--- config.mk ---
export PLATFORM = asap7
export DESIGN_NAME = div_unit
export DESIGN_NICKNAME = d
export VERILOG_FILES = /design/src/rtl/div_unit.sv
export SDC_FILE = /design/constraint.sdc
export NUM_CORES = 1
export LEC_CHECK = 0
export ABC_AREA = 1
export ABC_CLOCK_PERIOD_IN_PS = 540
export BUFFER_PORTS_ARGS = -buffer_cell BUFx2_ASAP7_75t_R
export CORE_AREA = 1 1 20.8 21
export CORNER = BC
export CTS_CLUSTER_DIAMETER = 40
export DETAILED_ROUTE_END_ITERATION = 6
export DIE_AREA = 0 0 21.8 22
export GPL_TIMING_DRIVEN = 0
export PLACE_DENSITY = 0.85
export SLEW_MARGIN = 25
export SYNTH_ARGS = -nofsm -noshare
export SYNTH_HDL_FRONTEND = slang
export SYNTH_SLANG_ARGS = --single-unit
--- constraint.sdc ---
# times in ps, capacitances in fF
create_clock -name clk -period 540 [get_ports clk]
set_input_delay 108 -clock clk [delete_from_list [all_inputs] [get_ports clk]]
set_output_delay 108 -clock clk [all_outputs]
set_load 5 [all_outputs]
--- src/rtl/div_unit.sv ---
// rtl/div_unit.sv - multicycle signed restoring divider (DIV -> LO quotient, HI remainder)
//
// Purpose:
//   Signed WIDTH-bit divide for the multicycle CPU datapath. A one-cycle
//   start pulse in IDLE latches the operands; one quotient bit is produced
//   per clock using the restoring algorithm on magnitudes. A final SIGN step
//   applies MIPS sign rules: the quotient truncates toward zero and the
//   remainder takes the sign of the dividend.
//
// Ports:
//   clk       in   rising-edge clock
//   reset     in   asynchronous active-low reset, clears all state
//   start     in   one-cycle request, only honoured in IDLE
//   dividend  in   signed dividend (rs), sampled on the accepting edge
//   divisor   in   signed divisor (rt), sampled on the accepting edge
//   hi_out    out  remainder, held until the next successful divide
//   lo_out    out  quotient, held until the next successful divide
//   busy      out  high whenever the unit is not IDLE
//   done      out  one-cycle completion pulse
//   div_zero  out  divide-by-zero flag, sticky until a nonzero-divisor start
module div_unit #(
   parameter int WIDTH = 32,
   parameter int CNT_W = 6
) (
   input  logic             clk,
   input  logic             reset,
   input  logic             start,
   input  logic [WIDTH-1:0] dividend,
   input  logic [WIDTH-1:0] divisor,
   output logic [WIDTH-1:0] hi_out,
   output logic [WIDTH-1:0] lo_out,
   output logic             busy,
   output logic             done,
   output logic             div_zero
);

   typedef enum logic [1:0] {
      S_IDLE = 2'd0,
      S_RUN  = 2'd1,
      S_SIGN = 2'd2,
      S_DONE = 2'd3
   } state_t;

   state_t           state;
   logic [WIDTH-1:0] rem_q;
   logic [WIDTH-1:0] quo_q;
   logic [WIDTH-1:0] dvs_q;
   logic [CNT_W-1:0] cnt;
   logic             sign_q;
   logic             sign_r;

   logic [WIDTH-1:0] abs_dividend;
   logic [WIDTH-1:0] abs_divisor;
   logic [WIDTH-1:0] shift_rem;
   logic [WIDTH:0]   trial;

   // Magnitudes are treated as unsigned, so -2^(WIDTH-1) maps to 2^(WIDTH-1).
   always_comb begin
      abs_dividend = dividend[WIDTH-1] ? (~dividend + WIDTH'(1)) : dividend;
      abs_divisor  = divisor[WIDTH-1]  ? (~divisor  + WIDTH'(1)) : divisor;
   end

   // The remainder is always below the divisor magnitude (<= 2^(WIDTH-1)),
   // so its MSB is zero and the shifted value still fits in WIDTH bits.
   // The extra trial bit is the borrow that selects restore vs. keep.
   always_comb begin
      shift_rem = {rem_q[WIDTH-2:0], quo_q[WIDTH-1]};
      trial     = {1'b0, shift_rem} - {1'b0, dvs_q};
   end

   assign busy = (state != S_IDLE);
   assign done = (state == S_DONE);

   always_ff @(posedge clk or negedge reset) begin
      if (!reset) begin
         state    <= S_IDLE;
         rem_q    <= '0;
         quo_q    <= '0;
         dvs_q    <= '0;
         cnt      <= '0;
         sign_q   <= 1'b0;
         sign_r   <= 1'b0;
         hi_out   <= '0;
         lo_out   <= '0;
         div_zero <= 1'b0;
      end else begin
         case (state)
            S_IDLE: begin
               if (start) begin
                  sign_q <= dividend[WIDTH-1] ^ divisor[WIDTH-1];
                  sign_r <= dividend[WIDTH-1];
                  dvs_q  <= abs_divisor;
                  if (divisor == '0) begin
                     // Zero divisor: skip straight to completion, results untouched.
                     div_zero <= 1'b1;
                     state    <= S_DONE;
                  end else begin
                     div_zero <= 1'b0;
                     rem_q    <= '0;
                     quo_q    <= abs_dividend;
                     cnt      <= CNT_W'(WIDTH);
                     state    <= S_RUN;
                  end
               end
            end
            S_RUN: begin
               if (!trial[WIDTH]) begin
                  rem_q <= trial[WIDTH-1:0];
                  quo_q <= {quo_q[WIDTH-2:0], 1'b1};
               end else begin
                  rem_q <= shift_rem;
                  quo_q <= {quo_q[WIDTH-2:0], 1'b0};
               end
               cnt <= cnt - CNT_W'(1);
               if (cnt == CNT_W'(1)) begin
                  state <= S_SIGN;
               end
            end
            S_SIGN: begin
               lo_out <= sign_q ? (~quo_q + WIDTH'(1)) : quo_q;
               hi_out <= sign_r ? (~rem_q + WIDTH'(1)) : rem_q;
               state  <= S_DONE;
            end
            S_DONE: begin
               state <= S_IDLE;
            end
            default: begin
               state <= S_IDLE;
            end
         endcase
      end
   end

endmodule
--- asap7_excerpts/config.mk ---
# From asap7/config.mk (excerpt)
# A value set with ?= is a default, which the design's own settings replace.
export DONT_USE_CELLS          = *x1p*_ASAP7* *xp*_ASAP7*
export DONT_USE_CELLS          += SDF* ICG*
export IO_PLACER_H             ?= M4
export IO_PLACER_V             ?= M5
export PLACE_DENSITY ?= 0.60
export MIN_ROUTING_LAYER       ?= M2
export MIN_CLK_ROUTING_LAYER   ?= M4
export MAX_ROUTING_LAYER       ?= M7
--- asap7_excerpts/tech.lef ---
# From asap7/lef/asap7_tech_1x_201209.lef (excerpt)
LAYER M2
  TYPE ROUTING ;
  DIRECTION HORIZONTAL ;
  WIDTH 0.018 ;
  PITCH 0.045 0.036 ;
END M2
LAYER M3
  TYPE ROUTING ;
  DIRECTION VERTICAL ;
  PITCH 0.036 ;
  WIDTH 0.018 ;
END M3
LAYER M4
  TYPE ROUTING ;
  DIRECTION HORIZONTAL ;
  PITCH 0.048 ;
  WIDTH 0.024 ;
END M4
LAYER M5
  TYPE ROUTING ;
  DIRECTION VERTICAL ;
  PITCH 0.048 ;
  WIDTH 0.024 ;
END M5
LAYER M6
  TYPE ROUTING ;
  DIRECTION HORIZONTAL ;
  PITCH 0.064 ;
  WIDTH 0.032 ;
END M6
LAYER M7
  TYPE ROUTING ;
  DIRECTION VERTICAL ;
  PITCH 0.064 ;
  WIDTH 0.032 ;
  TYPE ROUTING ;
  DIRECTION VERTICAL ;
END M7
# From asap7/lef/asap7sc7p5t_28_R_1x_220121a.lef (excerpt)
SITE asap7sc7p5t
  CLASS CORE ;
  SIZE 0.054 BY 0.270 ;
END asap7sc7p5t
--- asap7_excerpts/setRC.tcl ---
# From asap7/setRC.tcl (excerpt)
# Resistance in kohm and capacitance in fF, per um of wire. Final timing uses extracted values instead.
set_layer_rc -layer M2 -resistance 4.62311E-02 -capacitance 1.84542E-01
set_layer_rc -layer M3 -resistance 3.63251E-02 -capacitance 1.53955E-01
set_layer_rc -layer M4 -resistance 2.03083E-02 -capacitance 1.89434E-01
set_layer_rc -layer M5 -resistance 1.93005E-02 -capacitance 1.71593E-01
set_layer_rc -layer M6 -resistance 1.18619E-02 -capacitance 1.76146E-01
set_layer_rc -layer M7 -resistance 1.25311E-02 -capacitance 1.47030E-01
set_wire_rc -signal -resistance 3.23151E-02 -capacitance 1.73323E-01
set_wire_rc -clock -resistance 5.13971E-02 -capacitance 1.44549E-01
--- asap7_excerpts/cells.lib ---
/* An excerpt, not the whole library; the values are those that the flow read. Cells: for some kinds
   of gate, the type with the most total area after synthesis (run 1). It also covers part of the
   worst setup path after layout (run 1). Some of that path's arcs have their delay table, in full.
   Further tables are examples, with their first few index points only. Units and nominal
   conditions, the same in each file, are given once. Everything else is left out. */
/* asap7/lib/NLDM/asap7sc7p5t_AO_RVT_FF_nldm_211120.lib.gz */
library (asap7sc7p5t_AO_RVT_FF_nldm_211120) {
  delay_model : table_lookup;
  capacitive_load_unit (1,ff);
  leakage_power_unit : "1pW";
  time_unit : "1ps";
  voltage_unit : "1V";
  input_threshold_pct_fall : 50;
  input_threshold_pct_rise : 50;
  nom_temperature : 0;
  nom_voltage : 0.77;
  output_threshold_pct_fall : 50;
  output_threshold_pct_rise : 50;
  slew_lower_threshold_pct_fall : 10;
  slew_lower_threshold_pct_rise : 10;
  slew_upper_threshold_pct_fall : 90;
  slew_upper_threshold_pct_rise : 90;
  operating_conditions (PVT_0P77V_0C) {
    process : 1;
    temperature : 0;
    voltage : 0.77;
  }
  cell (AO21x1_ASAP7_75t_R) {
    area : 0.08748;
    leakage_power () {
      value : 82.0151;
    }
    pin (Y) {
      direction : output;
      function : "(A1 * A2) + (B)";
      max_capacitance : 46.08;
    }
    pin (A1) {
      direction : input;
      capacitance : 0.620008;
    }
    pin (A2) {
      direction : input;
      capacitance : 0.634173;
    }
    pin (B) {
      direction : input;
      capacitance : 0.634463;
    }
  }
}
/* asap7/lib/NLDM/asap7sc7p5t_OA_RVT_FF_nldm_211120.lib.gz */
library (asap7sc7p5t_OA_RVT_FF_nldm_211120) {
  cell (OAI21x1_ASAP7_75t_R) {
    area : 0.11664;
    leakage_power () {
      value : 91.5746;
    }
    pin (Y) {
      direction : output;
      function : "(!A1 * !A2) + (!B)";
      max_capacitance : 46.08;
    }
    pin (A1) {
      direction : input;
      capacitance : 1.23921;
    }
    pin (A2) {
      direction : input;
      capacitance : 1.07892;
    }
    pin (B) {
      direction : input;
      capacitance : 1.37889;
    }
  }
}
/* asap7/lib/NLDM/asap7sc7p5t_SIMPLE_RVT_FF_nldm_211120.lib.gz */
library (asap7sc7p5t_SIMPLE_RVT_FF_nldm_250407) {
  lu_table_template (delay_template_7x7) {
    variable_1 : input_net_transition;
    variable_2 : total_output_net_capacitance;
  }
  power_lut_template (power_template_7x7) {
    variable_1 : input_transition_time;
    variable_2 : total_output_net_capacitance;
  }
  cell (NAND2x2_ASAP7_75t_R) {
    area : 0.1458;
    pin (Y) {
      direction : output;
      function : "(!A) + (!B)";
      max_capacitance : 92.16;
      timing () {
        related_pin : "B";
        timing_sense : negative_unate;
        timing_type : combinational;
        cell_rise (delay_template_7x7) {
          index_1 ("5, 10, 20, 40, 80, 160, 320");
          index_2 ("1.44, 2.88, 5.76, 11.52, 23.04, 46.08, 92.16");
          values ( \
            "6.34255, 8.44249, 12.4331, 20.1678, 35.4578, 65.9191, 126.773", \
            "7.92297, 10.0419, 14.0515, 21.8378, 37.182, 67.673, 128.519", \
            "10.1703, 12.9648, 17.418, 25.23, 40.6147, 71.1516, 132.055", \
            "13.4707, 17.103, 22.9483, 32.1045, 47.5638, 78.1597, 139.102", \
            "18.4065, 23.1983, 30.8732, 42.9056, 61.3501, 92.3147, 153.208", \
            "26.0384, 32.2279, 42.4121, 58.3301, 82.613, 119.963, 181.664", \
            "38.362, 46.5426, 59.8287, 80.7345, 113.105, 162.384, 237.035" \
          );
        }
      }
    }
    pin (A) {
      direction : input;
      capacitance : 2.09909;
    }
    pin (B) {
      direction : input;
      capacitance : 2.22176;
    }
  }
  cell (NOR2x1_ASAP7_75t_R) {
    area : 0.08748;
    cell_leakage_power : 45.8729;
    leakage_power () {
      value : 45.8729;
    }
    pin (Y) {
      direction : output;
      function : "(!A * !B)";
      max_capacitance : 46.08;
      internal_power () {
        related_pin : "B";
        rise_power (power_template_7x7) {
          index_1 ("5, 10");
          index_2 ("0.72, 1.44");
          values ( \
            "0.582777, 0.596245", \
            "0.567803, 0.578972" \
          );
        }
      }
    }
    pin (A) {
      direction : input;
      capacitance : 1.08944;
    }
    pin (B) {
      direction : input;
      capacitance : 1.10419;
    }
  }
  cell (NOR2x2_ASAP7_75t_R) {
    area : 0.1458;
    pin (Y) {
      direction : output;
      function : "(!A * !B)";
      max_capacitance : 92.16;
      timing () {
        related_pin : "B";
        timing_sense : negative_unate;
        timing_type : combinational;
        cell_fall (delay_template_7x7) {
          index_1 ("5, 10, 20, 40, 80, 160, 320");
          index_2 ("1.44, 2.88, 5.76, 11.52, 23.04, 46.08, 92.16");
          values ( \
            "5.86813, 7.70801, 11.1926, 17.9782, 31.4243, 58.2218, 111.784", \
            "7.20706, 9.18673, 12.7118, 19.545, 33.0224, 59.8424, 113.377", \
            "8.93499, 11.553, 15.7468, 22.679, 36.2024, 63.0602, 116.682", \
            "11.2469, 14.6501, 20.1329, 28.7236, 42.6161, 69.531, 123.135", \
            "14.3224, 18.793, 26.023, 37.358, 54.6758, 82.4575, 136.105", \
            "18.4472, 24.3319, 33.7411, 48.7668, 71.5415, 106.529, 162.142", \
            "23.7494, 31.6237, 44.0818, 63.6772, 93.9787, 140.067, 210.148" \
          );
        }
      }
    }
    pin (A) {
      direction : input;
      capacitance : 2.10831;
    }
    pin (B) {
      direction : input;
      capacitance : 2.22658;
    }
  }
}
/* asap7/lib/NLDM/asap7sc7p5t_SEQ_RVT_FF_nldm_220123.lib */
library (asap7sc7p5t_SEQ_RVT_FF_nldm_220123) {
  power_lut_template (passive_power_template_7x1) {
    variable_1 : input_transition_time;
  }
  cell (DFFASRHQNx1_ASAP7_75t_R) {
    area : 0.37908;
    leakage_power () {
      value : 190.671;
    }
    pin (QN) {
      direction : output;
      function : "IQN";
      max_capacitance : 46.08;
    }
    pin (CLK) {
      direction : input;
      capacitance : 0.503152;
      internal_power () {
        when : "(!D * !RESETN * !SETN * !QN)";
        rise_power (passive_power_template_7x1) {
          index_1 ("5, 10");
          values ( \
            "0.3345, 0.32966" \
          );
        }
      }
    }
    pin (D) {
      direction : input;
      capacitance : 0.623429;
    }
    pin (RESETN) {
      direction : input;
      capacitance : 0.802909;
    }
    pin (SETN) {
      direction : input;
      capacitance : 1.16446;
    }
    ff (IQN,IQNN) {
      clear : "!SETN";
      clocked_on : "CLK";
      next_state : "!D";
      preset : "!RESETN";
    }
  }
}
The excerpt's cells in the synthesized netlist (run 1)
cells by type
  library cell      number  area of all instances (µm²)
  DFFASRHQNx1       171     64.823
  NOR2x1            223     19.508
  AO21x1            211     18.458
  OAI21x1           144     16.796
  NOR2x2            3       0.437
  NAND2x2           1       0.146
  other types (30)  1002    92.627
  all cells         1755    212.795

Slew, load and delay along the final worst setup path (run 1)
With extracted wires. A load is pins plus wire; the timer also models wire resistance, so a delay can differ from the table's value at that load.

launch
  kind = input port to flip-flop
  arrival at the input port = 108.0 ps

arcs
  library cell  arc    transitions  wire delay to the input (ps)  slew at the input (ps)  output load (fF)  cell delay (ps)
  BUFx2         A->Y   rise->rise   0.0                           0.1                     4.09              15.2
  NOR2x2        A->Y   rise->fall   0.3                           15.6                    6.21              15.8
  NAND3x2       A->Y   fall->rise   0.6                           21.4                    3.49              15.4
  NOR2x2        B->Y   rise->fall   0.2                           21.7                    4.99              14.8
  NAND3x2       A->Y   fall->rise   0.4                           18.6                    7.34              19.9
  NOR3x2        A->Y   rise->fall   0.9                           34.0                    7.93              22.5
  NAND3x2       A->Y   fall->rise   1.3                           32.5                    5.05              20.6
  OAI21x1       A2->Y  rise->fall   0.2                           25.7                    9.12              24.3
  NAND2x2       B->Y   fall->rise   5.6                           52.5                    6.16              25.7
  INVx2         A->Y   rise->fall   1.3                           32.1                    1.81              9.0
  BUFx4f        A->Y   fall->fall   0.1                           11.4                    14.06             20.0
  BUFx3         A->Y   fall->fall   2.0                           24.1                    13.58             28.0
  AOI22x1       A1->Y  fall->rise   0.8                           27.5                    0.92              15.4

end of the path
  arrival time = 368.2 ps
  required time = 585.7 ps
  path slack = 217.4 ps

==> results of run 1 <==
-- critical path: cells and delay by family --
kind	cells	cell delay [ps]
compound gates	2	40
buf+inv	4	72
simple gates	7	135
-- final timing paths --
kind | from | endpoint | slack, ps | depth (start not counted)
worst min-delay path | quo_q[8] | quo_q[8] | 40 | 1
worst min register to register | quo_q[8] | quo_q[8] | 40 | 1
worst max-delay path | divisor[0] | cnt[5] | 217 | 13
max in group asynchronous | reset | rem_q[30] | 373 | 3
worst max register to register | quo_q[31] | rem_q[30] | 220 | 12
min in group asynchronous | reset | lo_out[6] | 44 | 1
-- power breakdown --
part           internal, mW  leakage (nW)  switching, mW
sequential            0.490          19.8          0.105
combinational         0.485           124          0.621
clock                 0.220          4.67          0.205
total                  1.19           148          0.931
-- sequential cells by signal (all words and copies together) (netlist names) --
signal and count:
sign_r 1, cnt 6, state 2, lo_out 32, div_zero 1, rem_q 32
dvs_q 32, quo_q 32, sign_q 1, hi_out 32
-- per-stage QoR --
| step | total power [mW] | setup WS [ps] |
|---|---|---|
| global placement | 1.68 | 162 |
| detailed placement | 1.70 | 160 |
| finish | 2.13 | 217 |
| floorplan | 1.56 | 209 |
| CTS | 2.12 | 223 |
| global route | 2.19 | 210 |
-- area by class of cell --
type / count / area (um2) / share of cell area [%]
Timing Repair Buffer: 132 / 10.2 / 4.23
Inverter: 278 / 12.2 / 5.06
Clock inverter: 12 / 1.85 / 0.770
Sequential cell: 171 / 64.8 / 27.0
Tap cell: 146 / 4.26 / 1.77
Buffer: 75 / 5.69 / 2.37
Clock buffer: 20 / 3.91 / 1.63
Multi-Input combinational cell: 1230 / 130 / 54.1
Tie cell: 171 / 7.48 / 3.11
-- layout by cell type (no fill, tap or decap), types with 16 or more instances in the layout --
| cell type | instances |
|---|---|
| INVx1 | 277 |
| NOR2x1 | 223 |
| AO21x1 | 211 |
| BUFx2 | 200 |
| DFFASRHQNx1 | 171 |
| TIEHIx1 | 171 |
| NAND2x1 | 168 |
| OAI21x1 | 144 |
| XOR2x2 | 102 |
| AOI21x1 | 83 |
| AND2x2 | 73 |
| AND3x1 | 59 |
| OA21x2 | 44 |
| XNOR2x2 | 42 |
| NAND3x1 | 18 |
| BUFx10 | 16 |
-- routing by layer --
metal	wire [um]	GRT usage, %	vias to the layer above
M2	1730	29.0	8626
M6	0	0	0
M3	2280	23.9	1072
M7	0	0	-
M5	119	2.81	0
M1	-	-	6037
M4	568	2.61	109
-- cells by family (layout without fill, tap and decap cells) --
family                   after synthesis  in the layout  synth area share, %
AND/OR/NAND/NOR                      583            583                 25.7
flip-flops                           171            171                 30.5
XOR/XNOR                             144            144                 10.9
AO/OA/AOI/OAI                        495            495                 24.1
buffers and inverters                353            517                 8.39
adder cells (fa/ha/maj)                8              8                0.528
other                                  1            171               0.0206
==> impl_metrics.tcl, run 1 <==
set metrics [dict create \
    start_util_pct 54.6 \
    drt-vias-per-instance 7.09 \
    layout.cells.non_filler 2235 \
    synth.ff_latch_count 171 \
    p_per_area_mw_per_mm2 8840 \
    path_common_cell "NAND3x2" \
    worst_pin_slew_ps 121 \
    vias 15844 \
    final_util_pct 61.7 \
    max-vdd-ir-drop_mv 3.27 \
    dieArea_um2 480 \
    ios 134 \
    relSlewSlack_pct 62.2 \
    synth_flop_cell "DFFASRHQNx1" \
    finalWirelength_mm 4.70 \
    grt_pass1_wl_mm 7.36 \
    cp_slowest_cell "BUFx3" \
    synth_top_cell_area_share_pct 30.5 \
    post-cts-setup-buffer-count 0 \
    fin_area_um2 240 \
    yosysWarningCount 1 \
    yosysMostFrequentCell "INVx1" \
    place_hpwl_mm 3.86 \
    n_antenna_cell 0 \
    gp_congestion 0.597 \
    setup_violations 0 \
    cp_data_arrival_time_ps 368 \
    drive_above_1_share_pct 24.8 \
    cts_resized 0 \
    grt_pass1_vias 14443 \
    hold_class "reg2reg" \
    path_cells "BUFx2 -> NOR2x2 -> NAND3x2 -> NOR2x2 -> NAND3x2 -> NOR3x2 -> NAND3x2 -> OAI21x1 -> NAND2x2 -> INVx2 -> BUFx4f -> BUFx3 -> AOI22x1" \
    die_h_um 22 \
    antenna_left 0 \
    final_max_slew_viol_count 0 \
    p_leak_nw 148 \
    path_max_fanout 10 \
    skew_ps 4.70 \
    syn_area_per_cell_um2 0.121 \
    rows 73 \
    holdWs_ps 39.6 \
    placed_cell_area_um2 235 \
    grt_setup_unrepaired "no" \
    synthArstFlopShare_pct 100 \
    clkSlewWorstSetupHoldPaths_ps 14 \
    timing_hold_violations_final 0 \
    cp.required_ps 586 \
    yosysTopAreaCell "DFFASRHQNx1" \
    n_fill_cell 2040 \
    tritoncts "done" \
    path_class "in2reg" \
    fin_setup_tns_ps 0 \
    outcome "complete, no violations" \
    cp-end-kind "flop" \
    period_needed_ps 323 \
    root_buffer "BUFx4" \
    synth-seq-area-share_pct 30.5 \
    post_drt_wl_per_cell_um 2.10 \
    port-buffer-count 130 \
    htreeDepth 4 \
    critical-path-max-stage-delay_ps 28 \
    grt_usage_pct 11.9 \
    overflow 0 \
    cts_sinks 171 \
    drc_errors 0 \
    clock_path_buffers 2 \
    grt_max_degree 67 \
    synthTopCellsByCount "INVx1, NOR2x1, AO21x1" \
    period_share_pct 59.7 \
    drt_iter0_markers 317 \
    worst_setup_path_start_kind "input pin" \
    insertion_delay_ps 66 \
    yosys-top-cells-area "DFFASRHQNx1, NOR2x1, AO21x1" \
    coreArea_um2 390 \
    max_freq_mhz 3100 \
    ctsHoldBuffers 0 \
    maxCapViolCount 0 \
    firstDrtPassIters 4 \
    numCtsBuffers 17 \
    syn_to_final_growth_pct 13.0 \
    fin_nets 2144 \
    netlist_area_um2 213 \
    placed_cells 2203 \
    synth_cells 1755 \
    synth_cell_types 36 \
    die_x_um 21.8 \
]
Note: power is estimated with default switching activity, not from simulation.
==> run 2: changes to the inputs <==
Settings changed: ABC_CLOCK_PERIOD_IN_PS 540 to 280, PLACE_DENSITY 0.85 to 0.88.
Clock period 540 ps to 280 ps, I/O delays scaled along.
==> run 2 against run 1 <==
  * Global-route usage up 0.10 points
  * Sequential power rose by 90%
  * Clock-buffer cell count shrank 1
  * Critical endpoint is now rem_q[30]
==> impl_metrics.tcl, run 2 (synthesized netlist as in run 1, its figures left out) <==
set metrics [dict create \
    path_cells "XOR2x2 -> NOR2x1 -> NAND2x1 -> NOR2x1 -> AND2x2 -> INVx1 -> OAI21x1 -> BUFx6f -> NAND2x1 -> NOR2x1 -> OAI21x1" \
    seq_area_um2 64.8 \
    critical-path-max-stage-delay_ps 57 \
    cp_slowest_cell "DFFASRHQNx1" \
    r2r-end "rem_q[30]" \
    layout.cells.non_filler 2269 \
    fin_ws_ps 1.79 \
    port-buffer-count 130 \
    fin_setup_tns_ps 0 \
    worst_setup_path_start_kind "flop" \
    p_sw_mw 1.84 \
    multiInputGateArea_um2 130 \
    timing_hold_violations_final 0 \
    rows 73 \
    placed_cells 2203 \
    grt_pass1_wl_mm 7.47 \
    post_drt_wl_per_cell_um 2.09 \
    syn_to_final_growth_pct 15.1 \
    p_per_area_mw_per_mm2 17300 \
    maxCapViolCount 0 \
    min_to "dvs_q[0]" \
    n_fill_cell 2013 \
    reg2reg_setup_slack_ps 2 \
    clkSlewWorstSetupHoldPaths_ps 15 \
    critPathBufInv 2 \
    htreeDepth 4 \
    cts_sinks 171 \
    coreArea_um2 390 \
    setup_violations 0 \
    period_share_pct 99.4 \
    die_h_um 22 \
    critPathTopFamily "simple AND/OR/NAND/NOR gates" \
    pwr-share-clk_pct 19.7 \
    final_max_slew_viol_count 0 \
    dieArea_um2 480 \
    pre_cts_ws_ps -49.0 \
    place_hpwl_mm 3.85 \
    seqPwrFrac_pct 26.6 \
    max_freq_mhz 3590 \
    firstDrtPassIters 4 \
    vias 16011 \
    numCtsBuffers 17 \
    drc_errors 0 \
    ios 134 \
    relSlewSlack_pct 57.7 \
    worst_pin_slew_ps 135 \
    internal-power_mw 2.40 \
    tritoncts "done" \
    p_leak_nw 153 \
    clock_path_buffers 2 \
    period_needed_ps 278 \
    insertion_delay_ps 67 \
    min_path_cells 2 \
    drt-vias-per-instance 7.06 \
    antenna_left 0 \
    cp-end-kind "flop" \
    mostFrequentLayoutCells "INVx1, NOR2x1, AO21x1, BUFx2" \
    path_common_cell "NOR2x1" \
    reg2reg_depth 11 \
    cp.required_ps 329 \
    final_common_cell "INVx1" \
    drt_iter0_markers 288 \
    grt_usage_pct 12.0 \
    outcome "complete, no violations" \
    die_x_um 21.8 \
    grt_pass1_vias 14554 \
    comb_power_share_pct 53.7 \
    start_util_pct 54.6 \
    drive_above_1_share_pct 26.4 \
    path_class "reg2reg" \
    fin_nets 2178 \
    gp_congestion 0.597 \
    grt_setup_unrepaired "yes" \
    hold_class "in2reg" \
    hp-start "divisor[0]" \
    cp.depth 11 \
    finalWirelength_mm 4.75 \
    final_util_pct 62.9 \
    skew_ps 5.64 \
    reg2reg_from "dvs_q[21]" \
    n_antenna_cell 0 \
    grt_max_degree 67 \
    path_max_fanout 10 \
    max-vdd-ir-drop_mv 7.56 \
    root_buffer "BUFx4" \
    overflow 0 \
    cp_data_arrival_time_ps 327 \
    switching_share_pct 43.5 \
]
run 2: layer usage:
layer / routed length, um / GRT usage [%] / vias up / share of wire, %
M7: 0 / 0 / - / 0
M6: 0 / 0 / 0 / 0
M5: 115 / 2.67 / 0 / 2.4
M4: 624 / 2.91 / 126 / 13
M3: 2320 / 24.3 / 1203 / 49
M2: 1690 / 28.9 / 8577 / 36
M1: - / - / 6105 / -
run 2: through the flow:
stage / instance area [um2] / total power [mW] / hold WS [ps]
3_5_place_dp: 235 / 3.27 / 38.9
6_report: 245 / 4.24 / 8.81
2_1_floorplan: 220 / 3.01 / 37.0
3_3_place_gp: 234 / 3.24 / 38.1
5_1_grt: 245 / 4.36 / 5.66
4_1_cts: 243 / 4.17 / 3.34
run 2: layout make-up:
cell class / instances / share of cell area, %
multi-input combinational: 1230 / 53.3
sequential: 171 / 26.5
timing repair buffer: 166 / 5.37
inverter: 278 / 4.99
tie: 171 / 3.05
buffer: 75 / 2.53
tap: 146 / 1.74
clock buffer: 19 / 1.57
clock inverter: 13 / 0.994
run 2: worst max path at each step:
| stage | from | to | slack (ps) |
|---|---|---|---|
| detailed placement | divisor[0] | cnt[5] | -49 |
| CTS | dvs_q[0] | quo_q[0] | 0.6 |
| floorplan | divisor[4] | cnt[5] | 1 |
| finish | dvs_q[21] | rem_q[30] | 2 |
| global route | dvs_q[16] | rem_q[30] | -2 |
| global placement | divisor[0] | cnt[5] | -46 |
run 2: power groups by stage:
stage	Clock (mW)	Combinational, mW	Sequential [mW]
2_1_floorplan	0	1.88	1.12
3_3_place_gp	0	2.08	1.16
3_5_place_dp	0	2.11	1.16
4_1_cts	0.838	2.20	1.13
5_1_grt	0.865	2.36	1.14
6_report	0.833	2.28	1.13
run 2: timing repair:
| item | CTS | global route |
|---|---|---|
| cloned | 2 | 0 |
| hold buffers | 1 | 1 |
| setup buffers | 15 | 15 |
| endpoints found under the setup margin | 41 | 50 |
| pin swaps | 5 | 16 |
| gates resized for setup | 15 | 13 |
| endpoints found under the hold margin | 6 | 1 |
run 2: worst register-to-register path: stages, from the launching register on:
cell,delay (ps)
DFFASRHQNx1,57
XOR2x2,39
NOR2x1,19
NAND2x1,21
NOR2x1,17
AND2x2,21
INVx1,9
OAI21x1,17
BUFx6f,24
NAND2x1,16
NOR2x1,12
OAI21x1,11
==> run 3: changes to the inputs <==
Settings changed: RECOVER_POWER set to 50.
==> run 3 against run 2 <==
  * Combinational power hardly changed
  * Wire length about the same
  * Global-route usage unchanged
  * Critical path depth unchanged
  * First-iteration DRC count decreased by 3.5%
  * Clock power barely moved
  * Final area fell by 0.21%
  * Fmax rose by 0.20%
  * Highest routed layer unchanged
==> impl_metrics.tcl, run 3 (synthesized netlist as in run 1, its figures left out) <==
set metrics [dict create \
    grt_usage_pct 12.0 \
    die_x_um 21.8 \
    grt_max_degree 67 \
    insertion_delay_ps 66 \
    placed_cells 2203 \
    layout.cells.non_filler 2269 \
    maxCapViolCount 0 \
    final_max_slew_viol_count 0 \
    finalWirelength_mm 4.75 \
    worst_setup_path_start_kind "flop" \
    syn_to_final_growth_pct 14.8 \
    die_h_um 22 \
    tritoncts "done" \
    comb_power_share_pct 53.6 \
    reg2reg_setup_slack_ps 2 \
    root_buffer "BUFx4" \
    fin_ws_ps 2.34 \
    path_class "reg2reg" \
    period_share_pct 99.2 \
    outcome "complete, no violations" \
    switching_share_pct 43.5 \
    post_drt_wl_per_cell_um 2.09 \
    firstDrtPassIters 4 \
    p_leak_nw 152 \
    r2r-end "rem_q[30]" \
    cp.required_ps 330 \
    rows 73 \
    drt-vias-per-instance 7.02 \
    clkSlewWorstSetupHoldPaths_ps 15 \
    pwr-share-clk_pct 19.7 \
    drt_iter0_markers 278 \
    fin_area_um2 244 \
    drive_above_1_share_pct 26.4 \
    max_freq_mhz 3600 \
    drc_errors 0 \
    pre_cts_ws_ps -49.0 \
    min_to "dvs_q[0]" \
    hold_class "in2reg" \
    setup_violations 0 \
    vias 15924 \
    mostFrequentLayoutCells "INVx1, NOR2x1, AO21x1, BUFx2" \
    period_needed_ps 278 \
    fin_nets 2178 \
    antenna_left 0 \
    cp-end-kind "flop" \
    p_per_area_mw_per_mm2 17300 \
    relSlewSlack_pct 30.2 \
    numCtsBuffers 17 \
    final_util_pct 62.7 \
    internal-power_mw 2.39 \
    cp_data_arrival_time_ps 327 \
    cts_sinks 171 \
    ios 134 \
    coreArea_um2 390 \
    place_hpwl_mm 3.85 \
    start_util_pct 54.6 \
    seqPwrFrac_pct 26.7 \
    htreeDepth 4 \
    timing_hold_violations_final 0 \
    port-buffer-count 130 \
    skew_ps 4.68 \
    grt_pass1_vias 14554 \
    max-vdd-ir-drop_mv 7.54 \
    placed_cell_area_um2 235 \
    hp-start "divisor[0]" \
    gp_congestion 0.597 \
    reg2reg_from "dvs_q[21]" \
    worst_pin_slew_ps 223 \
    p_sw_mw 1.84 \
    clock_path_buffers 2 \
    path_max_fanout 10 \
    min_path_cells 2 \
    overflow 0 \
    n_antenna_cell 0 \
    grt_pass1_wl_mm 7.47 \
    reg2reg_depth 11 \
    grt_setup_unrepaired "yes" \
    final_common_cell "INVx1" \
    dieArea_um2 480 \
]
==> run 3: changes by cell type in the layout (fill, tap and decap cells not counted) <==
cell	before	now
BUFx16f	2	0
BUFx2	193	195
BUFx3	34	35
BUFx5	1	0
==> run 3: routing by layer <==
| layer | wire (um) | vias to the layer above | global-route usage [%] |
|---|---|---|---|
| M6 | 0 | 0 | 0 |
| M3 | 2320 | 1160 | 24.3 |
| M5 | 119 | 0 | 2.67 |
| M2 | 1690 | 8524 | 28.9 |
| M7 | 0 | - | 0 |
| M1 | - | 6104 | - |
| M4 | 618 | 136 | 2.91 |
==> run 3: worst max path at each step <==
stage,from,endpoint,slack (ps),cells after the start
4_1_cts,dvs_q[0],quo_q[0],0.6,12
5_1_grt,dvs_q[16],rem_q[30],-2,12
2_1_floorplan,divisor[4],cnt[5],1,12
3_3_place_gp,divisor[0],cnt[5],-46,13
6_report,dvs_q[21],rem_q[30],2,11
3_5_place_dp,divisor[0],cnt[5],-49,13
==> run 3: per-stage QoR <==
step                      hold slack (ps)  TNS, ps  total power, mW
after CTS                            3.34        0             4.17
after global routing                 5.66    -3.10             4.36
after detailed placement             38.9    -2331             3.27
final                                9.46        0             4.24
after global placement               38.1    -2102             3.24
after floorplan                      37.0        0             3.01
==> run 3: power by group through the flow <==
stage | sequential [mW] | clock (mW) | combinational (mW)
after floorplan | 1.12 | 0 | 1.88
final | 1.13 | 0.834 | 2.27
after global routing | 1.14 | 0.865 | 2.36
after detailed placement | 1.16 | 0 | 2.11
after CTS | 1.13 | 0.838 | 2.20
after global placement | 1.16 | 0 | 2.08
==> run 3: area by class of cell <==
class	instances	area, um2
Sequential cell	171	64.8
Buffer	75	6.20
Clock buffer	19	3.83
Multi-Input combinational cell	1230	130
Inverter	278	12.2
Tap cell	146	4.26
Tie cell	171	7.48
Timing Repair Buffer	166	12.6
Fill cell	2018	145
Clock inverter	13	2.43
==> run 3: timing repair <==
item,CTS,global route
cloned,2,0
hold buffers,1,1
setup buffers,15,15
hold endpoints to repair,6,1
resized for setup,15,13
setup endpoints to repair,41,50
pin swaps,5,16
==> run 3: critical path, cell delays in order (launching register included) <==
cell	delay, ps
DFFASRHQNx1	57
XOR2x2	38
NOR2x1	19
NAND2x1	21
NOR2x1	17
AND2x2	21
INVx1	8
OAI21x1	17
BUFx6f	24
NAND2x1	13
NOR2x1	11
OAI21x1	10
